$ cat config.mk
export PLATFORM = ihp-sg13g2
export DESIGN_NAME = aes_rcon_gen
export DESIGN_NICKNAME = d
export VERILOG_FILES = /design/src/rtl/aes_rcon_gen.sv
export SDC_FILE = /design/constraint.sdc
export NUM_CORES = 1
export LEC_CHECK = 0
export ABC_AREA = 1
export BUFFER_PORTS_ARGS = -buffer_cell sg13g2_buf_2
export CAP_MARGIN = 30
export CORE_MARGIN = 35
export CORE_UTILIZATION = 39
export DETAILED_ROUTE_END_ITERATION = 8
export GPL_ROUTABILITY_DRIVEN = 1
export PLACE_DENSITY = 0.67
export REMOVE_ABC_BUFFERS = 1
export SLEW_MARGIN = 20
export SYNTH_ARGS = -nofsm -noshare
export SYNTH_HDL_FRONTEND = slang
export SYNTH_SLANG_ARGS = --single-unit
export TNS_END_PERCENT = 30
$ cat constraint.sdc
create_clock -name clk -period 1.2 [get_ports clk]
set_input_delay 0.24 -clock clk [delete_from_list [all_inputs] [get_ports clk]]
set_output_delay 0.24 -clock clk [all_outputs]
set_load 0.02 [all_outputs]
$ cat src/rtl/aes_rcon_gen.sv
// AES round-constant generator: GF(2^8) xtime stepper with per-key-length termination.
// Define RCON_INVERSE_EN to enable the reverse (inverse xtime) stepper driven by prev.
module aes_rcon_gen #(
   parameter logic [7:0] POLY    = 8'h1B,
   parameter logic [7:0] RC_INIT = 8'h01
) (
   input  logic       clk,
   input  logic       rst,
   input  logic       start,
   input  logic [1:0] key_len,
   input  logic       next,
   input  logic       prev,
   output logic [7:0] rc_out,
   output logic [3:0] rc_idx,
   output logic       valid,
   output logic       last,
   output logic       done
);

   typedef enum logic [1:0] {
      StIdle,
      StRun,
      StDone
   } state_e;

   state_e     state_q, state_d;
   logic [7:0] rc_q, rc_d;
   logic [3:0] idx_q, idx_d;
   logic [3:0] len_q, len_d;
   logic       valid_q, valid_d;
   logic       done_q, done_d;
   logic       step_fwd;

   // Number of round constants consumed by each key length; 11 falls back to AES-128.
   function automatic logic [3:0] len_of(input logic [1:0] kl);
      logic [3:0] n;
      case (kl)
         2'b01:   n = 4'd8;
         2'b10:   n = 4'd7;
         default: n = 4'd10;
      endcase
      return n;
   endfunction

   function automatic logic [7:0] xtime(input logic [7:0] v);
      return {v[6:0], 1'b0} ^ (v[7] ? POLY : 8'h00);
   endfunction

`ifdef RCON_INVERSE_EN
   logic step_bwd;

   // Exact inverse of xtime; relies on POLY[0] being 1 to identify the reduced case.
   function automatic logic [7:0] inv_xtime(input logic [7:0] v);
      return v[0] ? (((v ^ POLY) >> 1) | 8'h80) : (v >> 1);
   endfunction

   assign step_bwd = prev & ~next;
`else
   logic unused_prev;
   assign unused_prev = prev;
`endif

   assign step_fwd = next & ~prev;
   assign last     = valid_q && (idx_q == len_q);

   always_comb begin
      state_d = state_q;
      rc_d    = rc_q;
      idx_d   = idx_q;
      len_d   = len_q;
      valid_d = valid_q;
      done_d  = done_q;

      if (start) begin
         state_d = StRun;
         rc_d    = RC_INIT;
         idx_d   = 4'd1;
         len_d   = len_of(key_len);
         valid_d = 1'b1;
         done_d  = 1'b0;
      end else begin
         case (state_q)
            StIdle: begin
            end
            StRun: begin
               if (step_fwd) begin
                  if (last) begin
                     state_d = StDone;
                     valid_d = 1'b0;
                     done_d  = 1'b1;
                  end else begin
                     rc_d  = xtime(rc_q);
                     idx_d = idx_q + 4'd1;
                  end
               end
`ifdef RCON_INVERSE_EN
               else if (step_bwd && (idx_q > 4'd1)) begin
                  rc_d  = inv_xtime(rc_q);
                  idx_d = idx_q - 4'd1;
               end
`endif
            end
            StDone: begin
            end
            default: begin
               state_d = StIdle;
               valid_d = 1'b0;
               done_d  = 1'b0;
            end
         endcase
      end
   end

   always_ff @(posedge clk) begin
      if (rst) begin
         state_q <= StIdle;
         rc_q    <= 8'h00;
         idx_q   <= 4'd0;
         len_q   <= 4'd10;
         valid_q <= 1'b0;
         done_q  <= 1'b0;
      end else begin
         state_q <= state_d;
         rc_q    <= rc_d;
         idx_q   <= idx_d;
         len_q   <= len_d;
         valid_q <= valid_d;
         done_q  <= done_d;
      end
   end

   assign rc_out = rc_q;
   assign rc_idx = idx_q;
   assign valid  = valid_q;
   assign done   = done_q;

endmodule

; Word-level counts from Yosys, hierarchy flattened
; Index checks and enable logic that the tools add are counted.
[totals]
reg_bits = 20
inputBits = 7
[op_classes]
n_addsub = 1
eq_ne = 11
mux = 21
bitwise_logic = 5
reduce_logical = 10
[ops]
columns = cell, count
row1 = 1-bit two-way mux, 14
row2 = 3-bit AND reduction, 4
row3 = 4-bit one-hot mux with 2 select lines, 1
row4 = 8-bit by 5-bit XOR with 8-bit output, 1
row5 = 2-bit != test (second input constant), 3
row6 = 3-bit != test (second input constant), 2
row7 = 5-bit two-way mux, 1
row8 = 4-bit by 1-bit adder with 4-bit output (second input constant), 1
row9 = 2-bit by 1-bit == test with 1-bit output (second input constant), 2
row10 = 2-bit == test (second input constant), 2
row11 = 4-bit == test, 1
row12 = 2-bit two-way mux, 2
row13 = 1-bit one-hot mux with 2 select lines, 2
row14 = 2-bit one-hot mux with 2 select lines, 1
row15 = 2-bit nonzero test, 2
row16 = 2-bit OR reduction, 2
row17 = 1-bit NOT, 3
row18 = 2-bit logical NOT, 1
row19 = 2-bit by 1-bit != test with 1-bit output (second input constant), 1
row20 = 1-bit bitwise AND, 1
row21 = 1-bit logical AND, 1

; Depth between registers and ports, before layout
; Gate-level depths: netlist of run 1.
[logic_depth]
word_depth = 6
depth_mapped = 9
mapped_depth_nobuf = 9

; Least setup slack after synthesis of run 1
; No wires, ideal clock.
[synth_path]
path_type = register to register
from = reg idx_q[2], in the netlist rc_idx[2]
to = reg rc_q[6], in the netlist rc_out[6]
t_arrival_ns = 0.868
setup_slack_ns = 0.202
stages_incl_launch_ff = 8
n_path_buf = 1
period_less_slack_ns = 0.998
cell_sequence = dfrbpq_1 nand3_1 nand2_1 nand3_1 nand2_2 buf_8 nor2_1 nor3_1
[synth_via]
elab_chain_cells = 4
[synth_lines]
columns = element, line_no
row1 = start: declaration, 28  ; logic [3:0] idx_q, idx_d;
row2 = start signal: assignment, 125  ; idx_q <= idx_d;
row3 = 4-bit == test, 64  ; assign last = valid_q && (idx_q == len_q);
row4 = 1-bit logical AND, 64
row5 = 1-bit NOT (no source line), --
row6 = 3-bit AND reduction (no source line), --
row7 = end signal: assignment, 124  ; rc_q <= rc_d;
row8 = end: declaration, 27  ; logic [7:0] rc_q, rc_d;
; Every way passes these cells.
; A chain may end at the register's enable or synchronous reset.

; Worst setup path in the final report of run 1
[layout_path]
from = reg idx_q[3], in the netlist rc_idx[3]
to = out last
[layout_via]
elab_chain_cells = 2
[layout_lines]
columns = element, line_no
row1 = 4-bit == test, 64
row2 = 1-bit logical AND, 64
row3 = end: declaration, 16  ; output logic last,
; Every way passes these cells.

==> results by group, run 1 <==
Worst setup path
  – Worst Path Buf+Inv: 2
  – Slowest stage delay, CP: 0.24 ns
  – Worst flop-to-flop path startpoint: rc_idx[3]$_SDFFE_PP0P_
  – CP Max Fanout: 4
  – CP top delay family: flip-flops
  – Crit path cell chain: xnor2_1, nand3_1, inv_2, buf_2
  – Req. time, crit path: between 0.9 and 1 ns
  – Crit-path slowest cell: dfrbpq_1
  – CP endpoint kind: primary output
  – Worst Setup Path Type: flip-flop to primary output
  – CP Data Arrival Time: about 0.84 ns
  – Critical path origin: rc_idx[3]$_SDFFE_PP0P_
  – R2R Setup Slk: 0.12 ns
  – Startpoint Class: flip-flop

Placed design
  – DP Cell Count: 142
  – Number of I/O port buffers: 21
  – Area after DPL: around 1900 um2
  – DP HPWL: 2545 um
  – RD Place Congestion: about 0.47

Layout
  – Nets: 158
  – Area Overhead vs Synth: 26.02%
  – Final instance area: about 2000 um2
  – Diode count: 0
  – Share of cells above drive strength 1: between 20% and 30%
  – Fin cells: roughly 150
  – Final core occ: between 50% and 60%

Run
  – Max-cap violation count: 0

Drt
  – Wire length on Metal2: roughly 1800 um
  – 1st-pass router iterations: 4
  – DR WL Metal3: 1247 um
  – Residual DRC: 0
  – Routed WL per cell: 20.03 um
  – Metal4 wire length: roughly 8 um
  – Total Wirelength: about 3000 um
  – Vias: around 710
  – DRT iter0 DRCs: 15
  – Via/cell ratio: around 4.7
  – Routed Antenna Nets: 0

STA
  – RSZ-0062 raised after global routing: no
  – Slew Viols, Final: 0
  – Max-slew headroom: approximately 93%
  – Minimum clock period: approximately 1.1 ns
  – Max-fanout violation count: 0
  – Fmax: slightly above 900 MHz
  – Fin. Hold Viols: 0
  – Measured slew at the worst slew-check pin: ~0.17 ns
  – Finish-stage setup viols: 0
  – TNS Setup: 0 ns
  – Setup Skew: a little under 0.0009 ns
  – Tcrit/Tclk final: about nine tenths

Power
  – Power density cells: ~540 nW/um2
  – Cell leakage power: around 0.12 uW
  – Peak supply drop: between 0.006 and 0.007 V

Clock network
  – Max clock buf depth: 2
  – H-tree levels: 2
  – Worst-skew pair later-pin latency: around 0.18 ns
  – Reg clk slew, reported paths: about 0.050 ns
  – Sinks on Clock Net: 17
  – Hold buffers post-CTS: 0
  – Root Driver: buf_2
  – Num CTS Buffers: 5
  – CTS tree: done

Die
  – Die area: around 18000 um2
  – Row count: 16
  – Die height: 133.3 um
  – Ports: 22
  – Die X: 133.3 um
  – Core area: roughly 3800 um2
  – N_taps: 0
  – Initial Utilization: between 40% and 50%

Global route
  – GRT overflow: 0
  – First-pass GRT wire length: roughly 4900 um
  – Largest net degree at the start of global routing: 9
  – Initial antenna violation count: 0
  – Total GRT Usage: between 2 and 3%
  – Vias in the first global route: 755

Status
  – Status: finished clean

Logic synthesis
  – Mean Syn Cell Area: between 15 and 20 um2
  – Synth Warn #: 1
  – Syn Inst Count: 102
  – Synth Register Bits: 17
  – Post-synth top area cell: dfrbpq_1
  – Top-area cell type share of the netlist area: 53.31%
  – Post-Syn Area: about 1600 um2
  – Distinct cells, synth: 19
  – Top cells by area, synth: dfrbpq_1, nand2_1, nor2_1, a21oi_1, inv_1
  – Sequential share of the synthesized area: a little over half

Min path
  – Hold Path Origin: rst
  – Min-delay worst type: primary input to flip-flop
[layout by cell type, fill, tap and decap left out, drive strengths merged, types with 3 or more instances in the layout]
cell	n
buf	32
nand2	18
tiehi	17
inv	17
dfrbpq	17
nor2	15
a21oi	10
nand3	5
o21ai	5
nor3	4
xnor2	3
nor2b	3
xor2	3
[per-layer routing]
metal | global-route usage (%) | share of wire [%] | vias up
Metal5 | 0 | 0 | -
Metal4 | 0 | 0.26 | 0
Metal3 | 3.908 | 41 | 2
Metal2 | 6.589 | 59 | 295
Metal1 | - | - | 416
[power breakdown]
group / switching (uW) / internal [uW]
Combinational: 43.4 / 27.6
Clock: 124 / 90.1
Sequential: 9.01 / 773
Total: 177 / 890
[synth_stat cells (all sizes together)]
library cell and instances:
nor2 15, xor2 3, nor2b 3, nand3 5, buf 1, nand4 1, and2 1, dfrbpq 17
inv 14, nor3 4, nor4 1, tiehi 1, a21oi 10, o21ai 5, nand2 18, xnor2 3
[stage by stage]
step	hold WS, ns	total power [uW]	setup slack (ns)
4_1_cts	0.1968	1081	0.05230
3_5_place_dp	0.2946	863.0	0.06735
2_1_floorplan	0.2850	833.2	0.1630
6_report	0.2064	1067	0.1199
3_3_place_gp	0.2938	861.6	0.1079
5_1_grt	0.1824	1114	0.002395
[cell families after synthesis]
kind of cell,synth area share [%]
buffers and inverters,6.736
AO/OA/AOI/OAI,8.711
XOR/XNOR,5.575
flip-flops,53.31
AND/OR/NAND/NOR,25.20
other,0.4646
[state kept, by name, indices dropped and copies added, names as in the netlist]
name and flops:
len_q 3, state_q 2, rc_idx 4, rc_out 8
[repair_timing]
| action | 4_1_cts | 5_1_grt |
|---|---|---|
| pin swaps | 1 | 1 |
| setup endpoints to repair | 1 | 8 |
| setup buffers | 2 | 0 |
| gates resized for setup | 0 | 8 |
| cloned | 0 | 0 |
[worst paths after layout]
path | depth (start not counted) | end
min reg2reg | 2 | len_q[1]$_SDFFE_PP1P_
max reg2reg | 8 | rc_out[0]$_SDFFE_PP0P_
max | 4 | last
min | 2 | rc_idx[0]$_SDFFE_PP0P_
[cell type report]
| type | count | area (um2) |
|---|---|---|
| Fill cell | 236 | 1834 |
| Inverter | 14 | 83.46 |
| Timing Repair Buffer | 27 | 243.1 |
| Clock buffer | 5 | 45.36 |
| Clock inverter | 3 | 16.33 |
| Tie cell | 17 | 123.4 |
| Sequential cell | 17 | 840.1 |
| Multi-Input combinational cell | 69 | 616.9 |
No activity file was read; power rests on OpenSTA's default activity.
==> inputs of run 2 (changes only) <==
==> constraint.sdc (replaced) <==
create_clock -name clk -period 1.15 [get_ports clk]
set_input_delay 0.23 -clock clk [delete_from_list [all_inputs] [get_ports clk]]
set_output_delay 0.23 -clock clk [all_outputs]
set_load 0.02 [all_outputs]
==> results by group, run 2 (synthesized netlist as in run 1, its figures left out) <==
STA
  – TNS Setup: 0 ns (unchanged)
  – Fmax: just over 900 MHz
  – Slew Viols, Final: 0 (unchanged)
  – Setup Skew: 0.005470 ns (+0.004599 ns)
  – Measured slew at the worst slew-check pin: 0.1669 ns (-0.006047 ns)
  – Tcrit/Tclk final: 95.61%
  – Minimum clock period: ~1.1 ns
  – Max-slew headroom: 93.34% (+0.24 points)
  – Slack of the critical path: 0.05053 ns (-0.06934 ns)
  – Fin. Hold Viols: 0 (unchanged)
  – Finish-stage setup viols: 0 (unchanged)
  – Max-fanout violation count: 0 (unchanged)

Layout
  – Most frequent cells in the layout: buf_2, tiehi, nand2_1, dfrbpq_1, inv_1
  – Fin cells: 159 (+4.6%)
  – Fillcell total: 251 (+6.4%)
  – Area Overhead vs Synth: 32.99%
  – Nets: 165 (+4.4%)
  – Largest register FFs: 8 (unchanged)
  – Most common cell after layout, fill and taps aside: buf_2
  – Share of cells above drive strength 1: 28.30% (+3.3 points)
  – Diode count: 0 (unchanged)
  – Footprint of the multi-input gates: 633.2 um2 (+2.6%)
  – FF+latch area: 838.3 um2 (-0.22%)

Drt
  – Metal4 wire length: 36 um (+350%)
  – DR WL Metal3: 1293 um (+3.7%)
  – Via/cell ratio: 4.862 (+3.6%)
  – Residual DRC: 0 (unchanged)
  – 1st-pass router iterations: 4 (unchanged)
  – Routed WL per cell: 21.77 um (+8.7%)
  – Wire length on Metal2: 2130 um (+19%)
  – Routed Antenna Nets: 0 (unchanged)
  – Vias: 773 (+8.4%)
  – Total Wirelength: 3461 um (+14%)
  – DRT iter0 DRCs: 21 (+6)

Global route
  – First-pass GRT wire length: 5198 um (+6.3%)
  – Total GRT Usage: 2.665% (+0.11 points)
  – Largest net degree at the start of global routing: 9 (unchanged)
  – Initial antenna violation count: 0 (unchanged)
  – GRT overflow: 0 (unchanged)
  – Vias in the first global route: 775 (+2.6%)

Worst setup path
  – R2R depth: 9 (+1)
  – Crit path cell chain: nand3_1, nand2_1, nand3_1, buf_2, nand2_2, buf_1, nand2_1, nor2b_2, nor2_2
  – CP Data Arrival Time: 1.17 ns (+0.33 ns)
  – Startpoint Class: flip-flop
  – CP endpoint kind: flip-flop
  – Worst Setup Path Type: flip-flop to flip-flop
  – CP Max Fanout: 7 (+3)
  – Crit-path slowest cell: dfrbpq_2
  – Slowest stage delay, CP: 0.23 ns (about the same)
  – Req. time, crit path: 1.22 ns (+0.26 ns)

Power
  – Final Power: 1133 uW (+6.2%)
  – Cell leakage power: 0.1112 uW (-6.7%)
  – Power density cells: 545.5 nW/um2 (+0.62%)
  – Peak supply drop: 0.004011 V (-41%)

Clock network
  – Worst-skew pair later-pin latency: 0.19 ns (about the same)
  – Num CTS Buffers: 5 (unchanged)
  – H-tree levels: 2 (unchanged)
  – Reg clk slew, reported paths: 0.06 ns (about the same)
  – Max clock buf depth: 2 (unchanged)
  – Sinks on Clock Net: 17 (unchanged)
  – Root Driver: buf_2
  – CTS tree: done

Die
  – Die area: 17770 um2 (unchanged)
  – Initial Utilization: 41.08% (unchanged)
  – N_taps: 0 (unchanged)
  – Core area: 3803 um2 (unchanged)
  – Die height: 133.3 um (unchanged)
  – Die X: 133.3 um (unchanged)
  – Ports: 22 (unchanged)
  – Row count: 16 (unchanged)

Min path
  – Min-delay worst type: primary input to flip-flop
  – Hold Crit Depth: 2 (unchanged)

Status
  – Status: finished clean

Placed design
  – DP HPWL: 2817 um (+11%)
  – DP Cell Count: 144 (+1.4%)
  – Pre-CTS setup slack: 0.03607 ns (-0.03128 ns)
  – RD Place Congestion: 0.4740 (about the same)
  – Number of I/O port buffers: 21 (unchanged)

Run
  – Max-cap violation count: 0 (unchanged)
## run 2: path summary, 6_finish.rpt
| path | slack (ns) | end | startpoint |
|---|---|---|---|
| worst min register to register | 0.32 | rc_out[4]$_SDFFE_PP0P_ | rc_out[4]$_SDFFE_PP0P_ |
| worst min-delay path | 0.19 | rc_out[0]$_SDFFE_PP0P_ | rst |
| worst max-delay path | 0.05 | rc_out[0]$_SDFFE_PP0P_ | rc_idx[0]$_SDFFE_PP0P_ |
| worst max register to register | 0.05 | rc_out[0]$_SDFFE_PP0P_ | rc_idx[0]$_SDFFE_PP0P_ |
## run 2: repair_timing
action | 4_1_cts | 5_1_grt
hold buffers | 0 | 0
hold endpoints to repair | 0 | 0
resized for setup | 0 | 17
pin swaps | 0 | 5
endpoints found under the setup margin | 1 | 12
cloned | 0 | 0
setup buffers | 1 | 6
## run 2: routing by layer
layer | share of wire (%) | up-vias | GRT usage [%]
Metal1 | - | 435 | -
Metal2 | 62 | 330 | 7.321
Metal3 | 37 | 8 | 3.729
Metal4 | 1.0 | 0 | 0
Metal5 | 0 | - | 0
## run 2: critical path, delay by kind of cell, from the launching register on
family        cells  cell delay [ns]
flops             1             0.23
simple gates      7             0.54
buf+inv           2             0.21
## run 2: per-stage QoR
stage	hold slack (ns)	cell area (um2)	utilization (%)
detailed placement	0.3034	1891	49.71
finish	0.1938	2077	54.63
global placement	0.2910	1891	49.71
floorplan	0.2827	1655	-
global route	0.1748	2077	54.63
CTS	0.1999	1960	51.53
## run 2: final cells by class
| class | instances | share of cell area, % |
|---|---|---|
| multi-input cells | 69 | 30.48 |
| flip-flops and latches | 17 | 40.35 |
| tie cells | 17 | 5.939 |
| repair buffers | 34 | 16.07 |
| clock inverters | 3 | 0.7860 |
| inverters | 14 | 4.192 |
| clock buffers | 5 | 2.183 |
## run 2: power breakdown
part	switching, uW	internal (uW)	total [uW]
logic	51.5	36.0	87.5
registers	9.97	806	816
clock network	136	94.1	230
total	197	936	1130
